**src/rtl/imem_boot_ctrl_pkg.sv**
```systemverilog
// Shared types for the instruction-RAM boot loader: FSM states, frame magic and error codes.
// Pure declarations; no timing or flow-control behaviour of its own.
package boot_pkg;

  typedef enum logic [2:0] {
    ST_IDLE,
    ST_HDR,
    ST_LOAD,
    ST_CSUM,
    ST_DONE,
    ST_ERR
  } state_e;

  typedef enum logic [1:0] {
    ERR_NONE  = 2'd0,
    ERR_HDR   = 2'd1,
    ERR_CSUM  = 2'd2,
    ERR_ABORT = 2'd3
  } err_e;

  localparam logic [15:0] BOOT_MAGIC = 16'hB007;

endpackage

```
**src/rtl/imem_boot_ctrl_if.sv**
```systemverilog
// Word-stream input and instruction-RAM write port of the boot loader.
// No backpressure: the receiver strobes words, the RAM accepts every write pulse.
interface imem_boot_ctrl_if #(
  parameter int ADDR_W = 7,
  parameter int DATA_W = 32
);
  logic              word_valid;
  logic [DATA_W-1:0] word_data;
  logic              ram_wen;
  logic [ADDR_W-1:0] ram_addr;
  logic [DATA_W-1:0] ram_wdata;

  modport slave (
    input  word_valid, word_data,
    output ram_wen, ram_addr, ram_wdata
  );

  modport master (
    output word_valid, word_data,
    input  ram_wen, ram_addr, ram_wdata
  );
endinterface

```
**src/rtl/imem_boot_ctrl.sv**
```systemverilog
// Parses header/payload/checksum frames into instruction RAM and gates core execution.
// RAM writes land one cycle after their word strobe; no backpressure, words are never stalled.
module imem_boot_ctrl
  import boot_pkg::*;
#(
  parameter int ADDR_W    = 7,
  parameter int DATA_W    = 32,
  parameter int MAX_WORDS = 128
) (
  input  logic              clk,
  input  logic              rst,
  input  logic              load_req,
  imem_boot_ctrl_if.slave   bus,
  output logic              core_run,
  output logic              busy,
  output logic              done,
  output logic [1:0]        err,
  output logic [7:0]        word_count
);

  state_e            state_q, state_d;
  err_e              err_q, err_d;
  logic              hist_q, hist_d;
  logic [ADDR_W-1:0] ptr_q, ptr_d;
  logic [DATA_W-1:0] acc_q, acc_d;
  logic [7:0]        len_q, len_d;
  logic [7:0]        wc_q, wc_d;
  logic              core_run_q, core_run_d;
  logic              ram_wen_q, ram_wen_d;
  logic [ADDR_W-1:0] ram_addr_q, ram_addr_d;
  logic [DATA_W-1:0] ram_wdata_q, ram_wdata_d;

  logic              rise, fall;
  logic [7:0]        hdr_len;
  logic              hdr_ok;
  logic              last_word;

  always_comb begin
    rise        = load_req & ~hist_q;
    fall        = ~load_req & hist_q;
    hdr_len     = bus.word_data[7:0];
    hdr_ok      = (bus.word_data[31:16] == BOOT_MAGIC) && (hdr_len != 8'd0)
                  && (32'(hdr_len) <= MAX_WORDS);
    last_word   = ((wc_q + 8'd1) == len_q);

    state_d     = state_q;
    err_d       = err_q;
    hist_d      = load_req;
    ptr_d       = ptr_q;
    acc_d       = acc_q;
    len_d       = len_q;
    wc_d        = wc_q;
    ram_wen_d   = 1'b0;
    ram_addr_d  = ram_addr_q;
    ram_wdata_d = ram_wdata_q;

    // A new request always wins, even over a word strobed in the same cycle.
    if (rise) begin
      state_d = ST_HDR;
      err_d   = ERR_NONE;
      wc_d    = 8'd0;
    end else if (fall && (state_q == ST_HDR || state_q == ST_LOAD || state_q == ST_CSUM)) begin
      state_d = ST_ERR;
      err_d   = ERR_ABORT;
    end else if (bus.word_valid) begin
      unique case (state_q)
        ST_HDR: begin
          if (hdr_ok) begin
            state_d = ST_LOAD;
            len_d   = hdr_len;
            ptr_d   = '0;
            acc_d   = '0;
            wc_d    = 8'd0;
          end else begin
            state_d = ST_ERR;
            err_d   = ERR_HDR;
          end
        end
        ST_LOAD: begin
          ram_wen_d   = 1'b1;
          ram_addr_d  = ptr_q;
          ram_wdata_d = bus.word_data;
          acc_d       = acc_q + bus.word_data;
          wc_d        = wc_q + 8'd1;
          // Pointer stops on the last word so it never wraps past MAX_WORDS-1.
          if (last_word) begin
            state_d = ST_CSUM;
          end else begin
            ptr_d = ptr_q + ADDR_W'(1);
          end
        end
        ST_CSUM: begin
          if (bus.word_data == acc_q) begin
            state_d = ST_DONE;
          end else begin
            state_d = ST_ERR;
            err_d   = ERR_CSUM;
          end
        end
        default: begin
        end
      endcase
    end

    core_run_d = (state_d == ST_DONE) && !load_req;
  end

  always_ff @(posedge clk) begin
    if (!rst) begin
      state_q     <= ST_IDLE;
      err_q       <= ERR_NONE;
      hist_q      <= 1'b0;
      ptr_q       <= '0;
      acc_q       <= '0;
      len_q       <= 8'd0;
      wc_q        <= 8'd0;
      core_run_q  <= 1'b0;
      ram_wen_q   <= 1'b0;
      ram_addr_q  <= '0;
      ram_wdata_q <= '0;
    end else begin
      state_q     <= state_d;
      err_q       <= err_d;
      hist_q      <= hist_d;
      ptr_q       <= ptr_d;
      acc_q       <= acc_d;
      len_q       <= len_d;
      wc_q        <= wc_d;
      core_run_q  <= core_run_d;
      ram_wen_q   <= ram_wen_d;
      ram_addr_q  <= ram_addr_d;
      ram_wdata_q <= ram_wdata_d;
    end
  end

  assign bus.ram_wen   = ram_wen_q;
  assign bus.ram_addr  = ram_addr_q;
  assign bus.ram_wdata = ram_wdata_q;
  assign core_run      = core_run_q;
  assign busy          = (state_q == ST_HDR) || (state_q == ST_LOAD) || (state_q == ST_CSUM);
  assign done          = (state_q == ST_DONE);
  assign err           = err_q;
  assign word_count    = wc_q;

endmodule

```
**src/flat_wrapper.sv**
```systemverilog
// flat-port wrapper written by rule: the top's interface ports become plain ports
module imem_boot_ctrl_flat import boot_pkg::*;
#(
  parameter int ADDR_W    = 7,
  parameter int DATA_W    = 32,
  parameter int MAX_WORDS = 128
)
  (clk, rst, load_req, core_run, busy, done, err, word_count, bus_word_valid, bus_word_data, bus_ram_wen, bus_ram_addr, bus_ram_wdata);
  imem_boot_ctrl_if #(.ADDR_W(ADDR_W), .DATA_W(DATA_W)) bus_i ();
  input  logic clk;
  input  logic rst;
  input  logic load_req;
  output logic core_run;
  output logic busy;
  output logic done;
  output logic [1:0] err;
  output logic [7:0] word_count;
  input wire logic [$bits(bus_i.word_valid)-1:0] bus_word_valid;
  input wire logic [$bits(bus_i.word_data)-1:0] bus_word_data;
  output wire logic [$bits(bus_i.ram_wen)-1:0] bus_ram_wen;
  output wire logic [$bits(bus_i.ram_addr)-1:0] bus_ram_addr;
  output wire logic [$bits(bus_i.ram_wdata)-1:0] bus_ram_wdata;
  assign bus_i.word_valid = bus_word_valid;
  assign bus_i.word_data = bus_word_data;
  assign bus_ram_wen = bus_i.ram_wen;
  assign bus_ram_addr = bus_i.ram_addr;
  assign bus_ram_wdata = bus_i.ram_wdata;
  imem_boot_ctrl #(.ADDR_W(ADDR_W), .DATA_W(DATA_W), .MAX_WORDS(MAX_WORDS)) u_core (.clk(clk), .rst(rst), .load_req(load_req), .bus(bus_i), .core_run(core_run), .busy(busy), .done(done), .err(err), .word_count(word_count));
endmodule
```
**config.mk**
```make
export PLATFORM = ihp-sg13g2
export DESIGN_NAME = imem_boot_ctrl_flat
export DESIGN_NICKNAME = d
export VERILOG_FILES = /design/src/rtl/imem_boot_ctrl_pkg.sv /design/src/rtl/imem_boot_ctrl_if.sv /design/src/rtl/imem_boot_ctrl.sv /design/src/flat_wrapper.sv
export SDC_FILE = /design/constraint.sdc
export NUM_CORES = 1
export LEC_CHECK = 0
export ABC_CLOCK_PERIOD_IN_PS = 2009
export BUFFER_PORTS_ARGS = -buffer_cell sg13g2_buf_4
export CAP_MARGIN = 20
export CELL_PAD_IN_SITES_DETAIL_PLACEMENT = 1
export CELL_PAD_IN_SITES_GLOBAL_PLACEMENT = 1
export CORE_AREA = 20 20 197 200
export CTS_BUF_LIST = sg13g2_buf_8
export CTS_CLUSTER_SIZE = 4
export DETAILED_ROUTE_END_ITERATION = 10
export DIE_AREA = 0 0 217 220
export PLACE_DENSITY = 0.85
export RECOVER_POWER = 100
export SYNTH_ARGS = -nofsm -noshare
export SYNTH_HDL_FRONTEND = slang
export SYNTH_SLANG_ARGS = --single-unit
export TNS_END_PERCENT = 100
```
**constraint.sdc**
```tcl
create_clock -name clk -period 2.01 [get_ports clk]
set_clock_uncertainty 0.1 [all_clocks]
set_input_delay 0.201 -clock clk [delete_from_list [all_inputs] [get_ports clk]]
set_output_delay 0.201 -clock clk [all_outputs]
set_load 0.01 [all_outputs]
```
### Yosys cells after proc, flatten, opt, wreduce, memory -nomap -nowiden

Cells that the tools add are included.

| operators by class | value |
|---|---|
| add/sub/neg operators | 3 |
| multiply operators | 0 |
| div/mod/pow operators | 0 |
| $lt $le $gt $ge | 1 |
| equal/unequal tests | 12 |
| shifts and indexed selects | 0 |
| mux-type cells | 20 |
| bitwise logic cells | 8 |
| reductions and logical operators | 19 |

Operator list:

| cell | number |
|---|---|
| case mux 32 bit (2 select lines) | 1 |
| adder 32 bit | 1 |
| equality test 32 bit | 1 |
| two-way mux 32 bit | 1 |
| equality test 16 bit, second input constant | 1 |
| case mux 8 bit (2 select lines) | 1 |
| two-way mux 3 bit | 5 |
| two-way mux 7 bit | 2 |
| case mux 7 bit (2 select lines) | 1 |
| AND reduction 4 bit | 3 |
| AND reduction 5 bit | 2 |
| case mux 3 bit (3 select lines) | 1 |
| adder 8 x 1 -> 8 bit, second input constant | 1 |
| equality test 8 bit | 1 |
| less-or-equal comparator 8 bit, second input constant | 1 |
| two-way mux 2 bit | 4 |
| two-way mux 8 bit | 1 |
| nonzero test 8 bit | 1 |
| adder 7 x 1 -> 7 bit, second input constant | 1 |
| equality test 3 x 2 -> 1 bit, second input constant | 2 |
| equality test 3 bit, second input constant | 2 |
| != test 3 bit, second input constant | 2 |
| inverter 1 bit | 6 |
| AND reduction 6 bit | 1 |
| other kinds (13) | 20 |

| storage, ports and cells | value |
|---|---|
| flip-flop bits (word level) | 102 |
| latch bits | 0 |
| RAM bits | 0 |
| ROM bits | 0 |
| bits of input ports | 36 |
| output and inout port bits | 53 |
| logic and storage cells | 74 |
| memories | 0 |

### Logic depth before layout (Yosys ltp)

Gate-level depths: netlist (run 1).

| depth | value |
|---|---|
| depth after elaboration | 10 |
| gate-level depth with buffers | 15 |

### Least setup slack after synthesis (run 1)

OpenSTA, ideal clock, no wires.

| timing path | value |
|---|---|
| path type | input to register |
| start | in bus_word_data[0] |
| end | reg u_core.acc_q[29] |
| arrival time | 1.831 ns |
| setup slack | -0.048 ns |
| cell stages on the path | 14 |
| path buffers | 2 |
| path through | buf_16 > nand2_2 > o21ai_1 > a21oi_2 > a221oi_1 > nor4_1 > or4_1 > a221oi_1 > buf_4 > nor3_2 > o21ai_1 > xnor2_1 > or4_2 > o21ai_1 |

| on the way | value |
|---|---|
| word-level cells in the longest chain between the ends | 5 |

Ends and longest elaborated chain:

| item | RTL line | source |
|---|---|---|
| start: declaration | flat_wrapper.sv:19 | `input wire logic [$bits(bus_i.word_data)-1:0] bus_word_data;` |
| parallel branches: the longest is 5 deep, another holds adder 32 bit | -- |  |
| end signal: assignment | imem_boot_ctrl.sv:114 | `acc_q <= '0;` |
| end signal: assignment | imem_boot_ctrl.sv:126 | `acc_q <= acc_d;` |
| end: declaration | imem_boot_ctrl.sv:25 | `logic [DATA_W-1:0] acc_q, acc_d;` |

Several ways; the timed one is not identified.
A chain may end at the register's enable or synchronous reset.

### Final worst setup path (run 1)

| timing path | value |
|---|---|
| start | reg u_core.acc_q[18] |
| end | reg u_core.acc_q[30] |

| on the way | value |
|---|---|
| word-level cells in the longest chain between the ends | 2 |

Ends and longest elaborated chain:

| item | RTL line | source |
|---|---|---|
| adder 32 bit | imem_boot_ctrl.sv:83 | `acc_d = acc_q + bus.word_data;` |
| case mux 32 bit (2 select lines) | imem_boot_ctrl.sv:66 | `unique case (state_q)` |

Every way passes these cells.

==> run summary, run 1 <==
via count = 7747
IO Port Bufs = 88
Crit Reg-Reg Startpoint = u_core.acc_q[18]
Worst Tran Pin Value = 0.298 ns
worst hold slack = 0.0539 ns
first-pass detailed-route iteration total = 4
die footprint = 47700 sq um
initial core utilization = 42.9%
worst vdd ir = 0.00812 V
final worst slack = -0.199 ns
TritonCTS Buffers = 17
Clock Power Share = 27.8%
Relative slew margins = 88.1%
CP startpoint kind = register
cell with the most instances after synthesis = nand2_1
GR Util All Layers = 9.51%
Gate Count Post-Synth = 968
DR WL Metal4 = 1.56 mm
initial antenna violation count = 0
Int Pwr = 3.51 mW
post-DP HPWL = 27.4 mm
worst-skew pair later-pin latency = 0.24 ns
Placed Cells = 1289
Switch Pwr = 754 uW
Non-Filler Instances = 1340
max-fanout violation count = 1
number of stages on the worst setup path = 15
Top FF cell, synth = dfrbpq_1
Sequential Power Share = 64.6%
maxcap violations = 0
Pwr Density = 255 nW/um^2
endpoints failing hold = 0
clock slew at reported path FFs = 0.04 ns
Slew Viols, Final = 0
FP Rows = 46
global-route wire length before repair = 53.0 mm
Max Clk Rate = 0.453 GHz
Leakage = 795 nW
crit-path max cell delay = 0.22 ns
io pins = 89
fin nets = 1368
hold path startpoint = bus_word_data[17]
outcome = finished, violations left
DRC = 0
hold depth = 3
wire length per cell = 26.0 um
ant diodes = 0
worst reg2reg endpoint = u_core.acc_q[30]
Die X = 217 um
number of synthesized register bits = 102
GR Overflow Total = 0
CTS max path bufs = 2
top-area cell type share of the netlist area = 37.9%
critical path required time = 2.02 ns
H-tree depth = 4
# setup viols final = 19
R2R setup slack = -0.20 ns
Storage cell area = 5010 sq um
CTS sink count = 102
Mapped Avg Cell Area = 13.6 sq um
initial drt markers = 411
Area growth, synth to finish = 26.8%
synth unique cells = 39
share of cells above drive strength 1 = 11.0%
DR vias/cell = 5.78
Multi-input gate area = 7250 sq um
Crit path max-delay family = compound AO/OA/AOI/OAI gates
Final Cycle Share = 110%
Synth area leaders = dfrbpq_1, nand2_1, a21oi_1, nor2_1, o21ai_1
Detail Route Antenna Nets = 0
CP most frequent cell = o21ai_1
Placer Congestion = 0.528
Synth top cells by count = nand2_1, a21oi_1, dfrbpq_1
CTS Root Cell = buf_8
Tightest Hold Check Type = in2reg
Mapped Area = 13200 sq um
Syn. warnings = 1
number of fill cells = 2303
WL Metal2 = 19.1 mm
core footprint = 30700 sq um
Combinational Power Share = 7.7%
Worst R2R Path Depth = 15
category of the most critical setup path = reg2reg
Hold Path Sink = u_core.bus.ram_wdata[17]
largest net degree at the start of global routing = 17
CP arrival = 2.22 ns
post-synthesis sequential area ratio = 37.9%
fin crit period = 2.21 ns
worst-path maximum fanout = 7
DR WL Metal3 = 14.1 mm
CP bufs+invs = 3
number of global-route vias before repair = 7845
uppermost layer routed = Metal5
sw frac = 17.7%
failing checks = fanout limit, setup timing
slowest cell on the critical path = dfrbpq_2
CP Capture Type = register
CTS tree = built
post-synth top area cell = dfrbpq_1
crit path cell chain = nor2_2 > o21ai_1 > a21oi_2 > o21ai_1 > buf_2 > nor4_2 > or4_1 > a221oi_1 > buf_2 > o21ai_1 > nand3_1 > buf_4 > xor2_1 > a21oi_2 > nor3_2
die height = 220 um
RSZ-0062 raised after global routing = yes
# Taps = 0
final WL = 34.8 mm
through the flow:
stage | TNS, ns | area (sq um) | util (%) | power [mW] | setup slack, ns
2_1_floorplan | -0.0160 | 13900 | - | 2.97 | -0.0160
3_3_place_gp | -3.06 | 16000 | 52.1 | 3.09 | -0.221
3_5_place_dp | -4.41 | 16000 | 52.1 | 3.10 | -0.259
4_1_cts | -0.889 | 16700 | 54.4 | 4.28 | -0.168
5_1_grt | -8.04 | 16700 | 54.4 | 4.40 | -0.327
6_report | -1.40 | 16700 | 54.4 | 4.27 | -0.199
cell usage in the layout, fill, tap and decap left out, types with 28 or more instances in the layout:
cell type	n
a21oi_1	98
o21ai_1	66
tiehi	102
buf_1	243
inv_1	35
buf_4	36
nor2_1	88
dlygate4sd2_1	28
nand2_1	150
xor2_1	30
buf_2	32
dfrbpq_1	97
worst max-delay path by stage:
stage | from | end | slack [ns]
2_1_floorplan | bus_word_data[0] | u_core.acc_q[29] | -0.02
3_3_place_gp | bus_word_data[0] | u_core.acc_q[29] | -0.22
3_5_place_dp | bus_word_data[1] | u_core.acc_q[29] | -0.26
4_1_cts | u_core.acc_q[0] | u_core.acc_q[29] | -0.17
5_1_grt | u_core.acc_q[17] | u_core.acc_q[30] | -0.33
6_report | u_core.acc_q[18] | u_core.acc_q[30] | -0.20
sequential cells by signal (all words and copies together), names as in the netlist:
signal	count
u_core.acc_q	32
u_core.word_count	8
u_core.core_run	1
u_core.state_q	3
u_core.bus.ram_wdata	32
u_core.len_q	8
u_core.hist_q	1
u_core.bus.ram_addr	7
u_core.bus.ram_wen	1
u_core.err	2
u_core.ptr_q	7
worst register-to-register path, delay by kind of cell (launching register included):
family / cells / stage delay (ns)
buffers and inverters: 3 / 0.41
AO/OA/AOI/OAI: 6 / 0.82
XOR/XNOR: 1 / 0.12
flip-flops: 1 / 0.22
AND/OR/NAND/NOR: 5 / 0.43
power by group through the flow:
stage | Clock (mW) | Combinational [mW] | Sequential (mW)
detailed placement | 0 | 0.312 | 2.78
finish | 1.19 | 0.328 | 2.76
global route | 1.29 | 0.361 | 2.75
CTS | 1.21 | 0.317 | 2.75
floorplan | 0 | 0.193 | 2.78
global placement | 0 | 0.304 | 2.78
metal layers:
metal	vias up	track usage, %
Metal5	-	0
Metal2	3512	25.5
Metal3	235	13.8
Metal4	2	0.196
Metal1	3998	-
cell type report:
type / instances / area share (%)
timing repair buffer: 345 / 18.6
clock buffer: 17 / 2.40
tie: 102 / 4.43
clock inverter: 10 / 0.326
multi-input combinational: 737 / 43.4
inverter: 27 / 0.901
sequential: 102 / 29.9
repair_timing:
action,in CTS,in global routing
endpoints found under the setup margin,18,37
hold buffers,0,1
pin swaps,20,52
hold endpoints to repair,0,1
cloned,0,0
gates resized for setup,25,34
setup buffers,29,13
kinds of logic (layout without fill, tap and decap cells):
family | count (synthesis) | count (layout) | synth area share (%)
other | 1 | 102 | 0.0551
AND/OR/NAND/NOR | 431 | 431 | 28.1
XOR/XNOR | 57 | 57 | 6.28
multiplexers | 3 | 3 | 0.413
flip-flops | 102 | 102 | 37.9
buffers and inverters | 128 | 399 | 8.81
AO/OA/AOI/OAI | 246 | 246 | 18.4
(Power assumes the default switching activity.)
==> run 2: changes to the inputs <==
--- a/config.mk
+++ b/config.mk
@@ -10,12 +10,11 @@
 export CAP_MARGIN = 20
 export CELL_PAD_IN_SITES_DETAIL_PLACEMENT = 1
 export CELL_PAD_IN_SITES_GLOBAL_PLACEMENT = 1
-export CORE_AREA = 20 20 197 200
-export CTS_BUF_LIST = sg13g2_buf_8
+export CORE_AREA = 20 20 199 202
 export CTS_CLUSTER_SIZE = 4
 export DETAILED_ROUTE_END_ITERATION = 10
-export DIE_AREA = 0 0 217 220
-export PLACE_DENSITY = 0.85
+export DIE_AREA = 0 0 219 222
+export PLACE_DENSITY = 0.84
 export RECOVER_POWER = 100
 export SYNTH_ARGS = -nofsm -noshare
 export SYNTH_HDL_FRONTEND = slang
==> run 2 against run 1 <==
- the run still ends with fanout limit, setup timing unresolved
- global-route usage up 0.47 points
- die area is 1.8% higher
- clock-buffer cell count is the same
- non-clock buffer count up 30
- critical path depth stayed put
- first-iteration DRC count rose by 49%
- highest routed layer unchanged
==> run summary, run 2 (synthesis results as in run 1) <==
outcome = finished, violations left
failing checks = fanout limit, setup timing
slowest cell on the critical path = o21ai_1
H-tree depth = 4 (unchanged)
Detail Route Antenna Nets = 0 (unchanged)
clock slew at reported path FFs = 0.03 ns (about the same)
Fin Setup TNS = -3.46 ns (-2.06 ns)
GR peak layer = Metal2
share of cells above drive strength 1 = 11.7% (+0.71 points)
GRT Metal4 Usage = 0.396% (+0.20 points)
final worst slack = -0.298 ns (-0.0990 ns)
CTS tree = built
number of stages on the worst setup path = 15 (unchanged)
first-pass detailed-route iteration total = 4 (unchanged)
crit-path max cell delay = 0.26 ns (+0.04 ns)
RSZ-0062 raised after global routing = yes
worst-skew pair later-pin latency = 0.30 ns (+0.06 ns)
ant diodes = 0 (unchanged)
CTS sink count = 102 (unchanged)
FP Rows = 47 (+2.2%)
Final Power = 4.99 mW (+17%)
Worst R2R Path Depth = 15 (unchanged)
worst vdd ir = 0.0144 V (+78%)
DR vias/cell = 6.07 (+5.0%)
via count = 8320 (+7.4%)
Tightest Hold Check Type = in2reg
max-fanout violation count = 1 (unchanged)
maxcap violations = 0 (unchanged)
critical path required time = 2.09 ns (+0.07 ns)
crit path cell chain = nand2_1 > o21ai_1 > a21oi_2 > o21ai_1 > nor4_1 > or4_1 > a221oi_1 > buf_2 > buf_1 > buf_2 > nor4_2 > nor4_2 > a21oi_2 > a21o_1 > nand3_1
Int Pwr = 4.10 mW (+17%)
Switch Pwr = 884 uW (+17%)
CP arrival = 2.39 ns (+0.17 ns)
CP startpoint kind = register
final WL = 38.6 mm (+11%)
fin nets = 1398 (+2.2%)
hold depth = 3 (unchanged)
Crit path max-delay family = compound AO/OA/AOI/OAI gates
Metal2 Use GR = 27.4% (+1.9 points)
CP bufs+invs = 3 (unchanged)
CP Capture Type = register
CTS max path bufs = 2 (unchanged)
DR WL Metal3 = 14.8 mm (+5.3%)
io pins = 89 (unchanged)
post-DP HPWL = 27.4 mm (about the same)
DRC = 0 (unchanged)
sw frac = 17.7% (+0.062 points)
die height = 222 um (+0.91%)
global-route Metal3 utilization = 13.8% (+0.037 points)
TritonCTS Buffers = 17 (unchanged)
Max Clk Rate = 0.433 GHz (-4.3%)
Pwr Density = 286 nW/um^2 (+12%)
Relative slew margins = 87.2% (-0.96 points)
initial drt markers = 614 (+49%)
largest net degree at the start of global routing = 17 (unchanged)
commonest non-fill, non-tap cell in the layout = buf_1
Slew Viols, Final = 0 (unchanged)
core footprint = 31700 sq um (+3.3%)
Area growth, synth to finish = 32.5%
fin crit period = 2.31 ns (+0.0990 ns)
WL Metal2 = 21.6 mm (+13%)
most frequent cells in the layout = buf_1, nand2_1, tiehi
GR Overflow Total = 0 (unchanged)
Sequential Power Share = 55.3% (-9.3 points)
# setup viols final = 26 (+7)
Die X = 219 um (+0.92%)
post-place setup slack = -0.263 ns (-0.00453 ns)
initial antenna violation count = 0 (unchanged)
endpoints failing hold = 0 (unchanged)
DR WL Metal4 = 2.24 mm (+44%)
Leakage = 818 nW (+2.9%)
wire length per cell = 28.2 um (+8.6%)
CTS Root Cell = buf_8
category of the most critical setup path = reg2reg
Clock Power Share = 37.6% (+9.8 points)
Final Cycle Share = 115% (+4.9 points)
# Taps = 0 (unchanged)
Combinational Power Share = 7.1% (-0.6 points)
IO Port Bufs = 88 (unchanged)
initial core utilization = 41.6% (-1.4 points)
GR Util All Layers = 9.98% (+0.47 points)
worst-path maximum fanout = 5 (-2)
Worst Tran Pin Value = 0.322 ns (+0.0240 ns)
Placer Congestion = 0.505 (-4.4%)
global-route wire length before repair = 56.2 mm (+6.0%)
number of global-route vias before repair = 8195 (+4.5%)
die footprint = 48600 sq um (+1.8%)
run 2: changes by cell type in the layout (fill, tap and decap cells not counted), sizes merged:
cell and delta:
dlygate4sd2 -2, dlygate4sd3 +5, buf +27
run 2: area by class of cell:
| type | instances | area (sq um) |
|---|---|---|
| Clock buffer | 17 | 749 |
| Clock inverter | 10 | 54.4 |
| Fill cell | 2354 | 14300 |
| Inverter | 27 | 151 |
| Multi-Input combinational cell | 737 | 7310 |
| Sequential cell | 102 | 5010 |
| Tie cell | 102 | 740 |
| Timing Repair Buffer | 375 | 3450 |
run 2: repair_timing:
action                                 in CTS  in global routing
resized for setup                          22                 52
pin swaps                                  25                 62
hold buffers                                6                  0
endpoints found under the hold margin       6                  0
setup endpoints to repair                  18                 46
setup buffers                              31                 28
run 2: power by group through the flow:
| stage | sequential (mW) | clock, mW | combinational (mW) |
|---|---|---|---|
| finish | 2.76 | 1.87 | 0.354 |
| global route | 2.76 | 1.98 | 0.386 |
| floorplan | 2.78 | 0 | 0.193 |
| global placement | 2.78 | 0 | 0.302 |
| detailed placement | 2.78 | 0 | 0.312 |
| CTS | 2.76 | 1.91 | 0.329 |
run 2: final timing paths:
| path | slack (ns) | end | startpoint |
|---|---|---|---|
| hold reg to reg | 0.20 | u_core.bus.ram_wdata[14] | u_core.bus.ram_wdata[14] |
| setup / recovery | -0.30 | u_core.acc_q[31] | u_core.acc_q[17] |
| hold / removal | 0.03 | u_core.acc_q[29] | rst |
| setup reg to reg | -0.30 | u_core.acc_q[31] | u_core.acc_q[17] |
run 2: per-layer routing:
metal   share of wire, %  up-vias
Metal1                 -     4068
Metal5             0.039        -
Metal4               5.8        2
Metal3                38      321
Metal2                56     3929
run 2: per-stage QoR:
stage | instance area, sq um | instances | hold WS (ns) | util, %
floorplan | 13900 | 1069 | 0.173 | -
global placement | 16000 | 1286 | 0.189 | 50.4
detailed placement | 16000 | 1286 | 0.196 | 50.4
CTS | 17200 | 1350 | 0.0191 | 54.3
global route | 17500 | 1370 | 0.0233 | 55.0
finish | 17500 | 1370 | 0.0278 | 55.0
run 2: worst reg2reg max path: stages (launching register included):
cell and delay, ns:
dfrbpq_1 0.19, nand2_1 0.07, o21ai_1 0.18, a21oi_2 0.15
o21ai_1 0.26, nor4_1 0.11, or4_1 0.23, a221oi_1 0.16
buf_2 0.15, buf_1 0.08, buf_2 0.07, nor4_2 0.04
nor4_2 0.17, a21oi_2 0.06, a21o_1 0.13, nand3_1 0.03
==> run 3: changes to the inputs <==
--- a/config.mk
+++ b/config.mk
@@ -14,7 +14,7 @@
 export CTS_CLUSTER_SIZE = 4
 export DETAILED_ROUTE_END_ITERATION = 10
 export DIE_AREA = 0 0 219 222
-export PLACE_DENSITY = 0.84
+export PLACE_DENSITY_LB_ADDON = 0.05
 export RECOVER_POWER = 100
 export SYNTH_ARGS = -nofsm -noshare
 export SYNTH_HDL_FRONTEND = slang
==> run 3 against run 2 <==
- the run still ends with fanout limit, setup timing unresolved
- sequential power about the same
- core utilization decreased by 0.16 points
- flip-flop and latch count unchanged
- clock power about the same
- cell area decreased by 0.29%
- sequential share of layout area increased by 0.11 points
- combinational power decreased by 5%
- first-iteration DRC count decreased by 49%
- clock-buffer cell count unchanged
==> run summary, run 3 (synthesis results as in run 1) <==
outcome = finished, violations left
failing checks = fanout limit, setup timing
Slew Viols, Final = 0 (unchanged)
Int Pwr = 4.10 mW (about the same)
core footprint = 31700 sq um (unchanged)
Detail Route Antenna Nets = 0 (unchanged)
largest net degree at the start of global routing = 17 (unchanged)
Die X = 219 um (unchanged)
# Taps = 0 (unchanged)
worst vdd ir = 0.0115 V (-20%)
DR WL Metal4 = 942 um (-58%)
TritonCTS Buffers = 17 (unchanged)
RSZ-0062 raised after global routing = yes
worst-skew pair later-pin latency = 0.30 ns (about the same)
CP arrival = 2.26 ns (-0.13 ns)
max-fanout violation count = 1 (unchanged)
initial antenna violation count = 0 (unchanged)
critical path required time = 2.09 ns (about the same)
WL Metal2 = 19.4 mm (-9.9%)
Final Power = 4.95 mW (-0.80%)
post-place setup slack = -0.254 ns (+0.00986 ns)
CP Capture Type = register
number of fill cells = 2340 (-0.59%)
DRC = 0 (unchanged)
clock slew at reported path FFs = 0.03 ns (about the same)
DP Area = 16000 sq um (+0.26%)
Leakage = 840 nW (+2.7%)
post-DP HPWL = 27.2 mm (-0.70%)
Max Clk Rate = 0.457 GHz (+5.6%)
CTS tree = built
Relative slew margins = 89.1% (+1.9 points)
# setup viols final = 15 (-42%)
Non-Filler Instances = 1380 (+0.73%)
Clock Power Share = 37.5% (about the same)
IO Port Bufs = 88 (unchanged)
Combinational Power Share = 6.8% (-0.3 points)
Area growth, synth to finish = 32.1%
most frequent cells in the layout = buf_1, nand2_1, tiehi
DR WL Metal3 = 14.1 mm (-4.6%)
first-pass detailed-route iteration total = 4 (unchanged)
Placed Cells = 1294 (+0.62%)
commonest non-fill, non-tap cell in the layout = buf_1
slowest cell on the critical path = or4_2
initial drt markers = 312 (-49%)
ant diodes = 0 (unchanged)
wire length per cell = 25.0 um (-11%)
crit path cell chain = xnor2_1 > nor3_2 > nand3_1 > a221oi_1 > buf_2 > buf_2 > o21ai_1 > a21o_1 > a221oi_1 > buf_2 > nor3_2 > o21ai_1 > xnor2_1 > or4_2 > o21ai_1
GR Util All Layers = 9.48% (-0.50 points)
global-route wire length before repair = 53.6 mm (-4.7%)
uppermost layer routed = Metal5
share of cells above drive strength 1 = 11.5% (-0.16 points)
fin nets = 1408 (+0.72%)
category of the most critical setup path = reg2reg
crit-path max cell delay = 0.25 ns (about the same)
worst-path maximum fanout = 7 (+2)
number of global-route vias before repair = 7989 (-2.5%)
H-tree depth = 4 (unchanged)
Worst Tran Pin Value = 0.274 ns (-0.0474 ns)
maxcap violations = 0 (unchanged)
DR vias/cell = 5.55 (-8.6%)
sw frac = 17.1% (-0.62 points)
CTS sink count = 102 (unchanged)
endpoints failing hold = 0 (unchanged)
initial core utilization = 41.6% (unchanged)
CTS Root Cell = buf_8
Placer Congestion = 0.508 (+0.67%)
Final Cycle Share = 109% (-6.1 points)
FP Rows = 47 (unchanged)
CTS max path bufs = 2 (unchanged)
GR Overflow Total = 0 (unchanged)
io pins = 89 (unchanged)
via count = 7662 (-7.9%)
die height = 222 um (unchanged)
final WL = 34.5 mm (-11%)
Fin Setup TNS = -0.948 ns (+2.51 ns)
die footprint = 48600 sq um (unchanged)
CP startpoint kind = register
Tightest Hold Check Type = in2reg
Switch Pwr = 846 uW (-4.3%)
Sequential Power Share = 55.7% (+0.4 points)
fin crit period = 2.19 ns (-0.122 ns)
final worst slack = -0.176 ns (+0.122 ns)
Pwr Density = 284 nW/um^2 (-0.51%)
finished layout cell area = 17400 sq um (-0.29%)
## run 3: power by group through the flow
stage,Combinational [mW],Clock (mW),Sequential (mW)
3_3_place_gp,0.308,0,2.78
5_1_grt,0.370,1.97,2.76
3_5_place_dp,0.312,0,2.78
4_1_cts,0.328,1.90,2.76
6_report,0.335,1.85,2.76
2_1_floorplan,0.193,0,2.78
## run 3: worst max-delay path, delay by kind of cell (launching register included)
family          cells  cell delay (ns)
compound gates      6             0.61
xor+xnor            2             0.23
buf+inv             3             0.35
flops               1             0.19
simple gates        4             0.58
## run 3: area by class of cell
type / instances / area, sq um / area share (%)
Tie cell: 102 / 740 / 4.25
Timing Repair Buffer: 385 / 3440 / 19.8
Clock buffer: 17 / 749 / 4.30
Multi-Input combinational cell: 737 / 7260 / 41.7
Clock inverter: 10 / 54.4 / 0.313
Sequential cell: 102 / 5010 / 28.8
Inverter: 27 / 151 / 0.865
## run 3: worst paths after layout
check / startpoint / endpoint / slack [ns] / cells past startpoint
worst max-delay path: u_core.acc_q[8] / u_core.acc_q[29] / -0.18 / 15
worst min-delay path: rst / u_core.acc_q[17] / 0.04 / 3
worst max register to register: u_core.acc_q[8] / u_core.acc_q[29] / -0.18 / 15
worst min register to register: u_core.bus.ram_wdata[2] / u_core.bus.ram_wdata[2] / 0.20 / 2
## run 3: routing by layer
metal / vias up / track usage (%)
Metal5: - / 0
Metal4: 2 / 0.534
Metal3: 126 / 13.9
Metal2: 3451 / 24.9
Metal1: 4083 / -
## run 3: repair_timing
| item | 4_1_cts | 5_1_grt |
|---|---|---|
| pin swaps | 31 | 68 |
| gates cloned | 0 | 0 |
| endpoints found under the setup margin | 16 | 30 |
| hold endpoints to repair | 5 | 0 |
| setup buffers | 45 | 35 |
| gates resized for setup | 27 | 39 |
| hold buffers | 6 | 0 |
## run 3: through the flow
step | util (%) | hold slack (ns)
after floorplan | - | 0.173
after global placement | 50.6 | 0.191
after detailed placement | 50.6 | 0.197
after CTS | 54.9 | 0.0140
after global routing | 54.9 | 0.0199
final | 54.9 | 0.0357
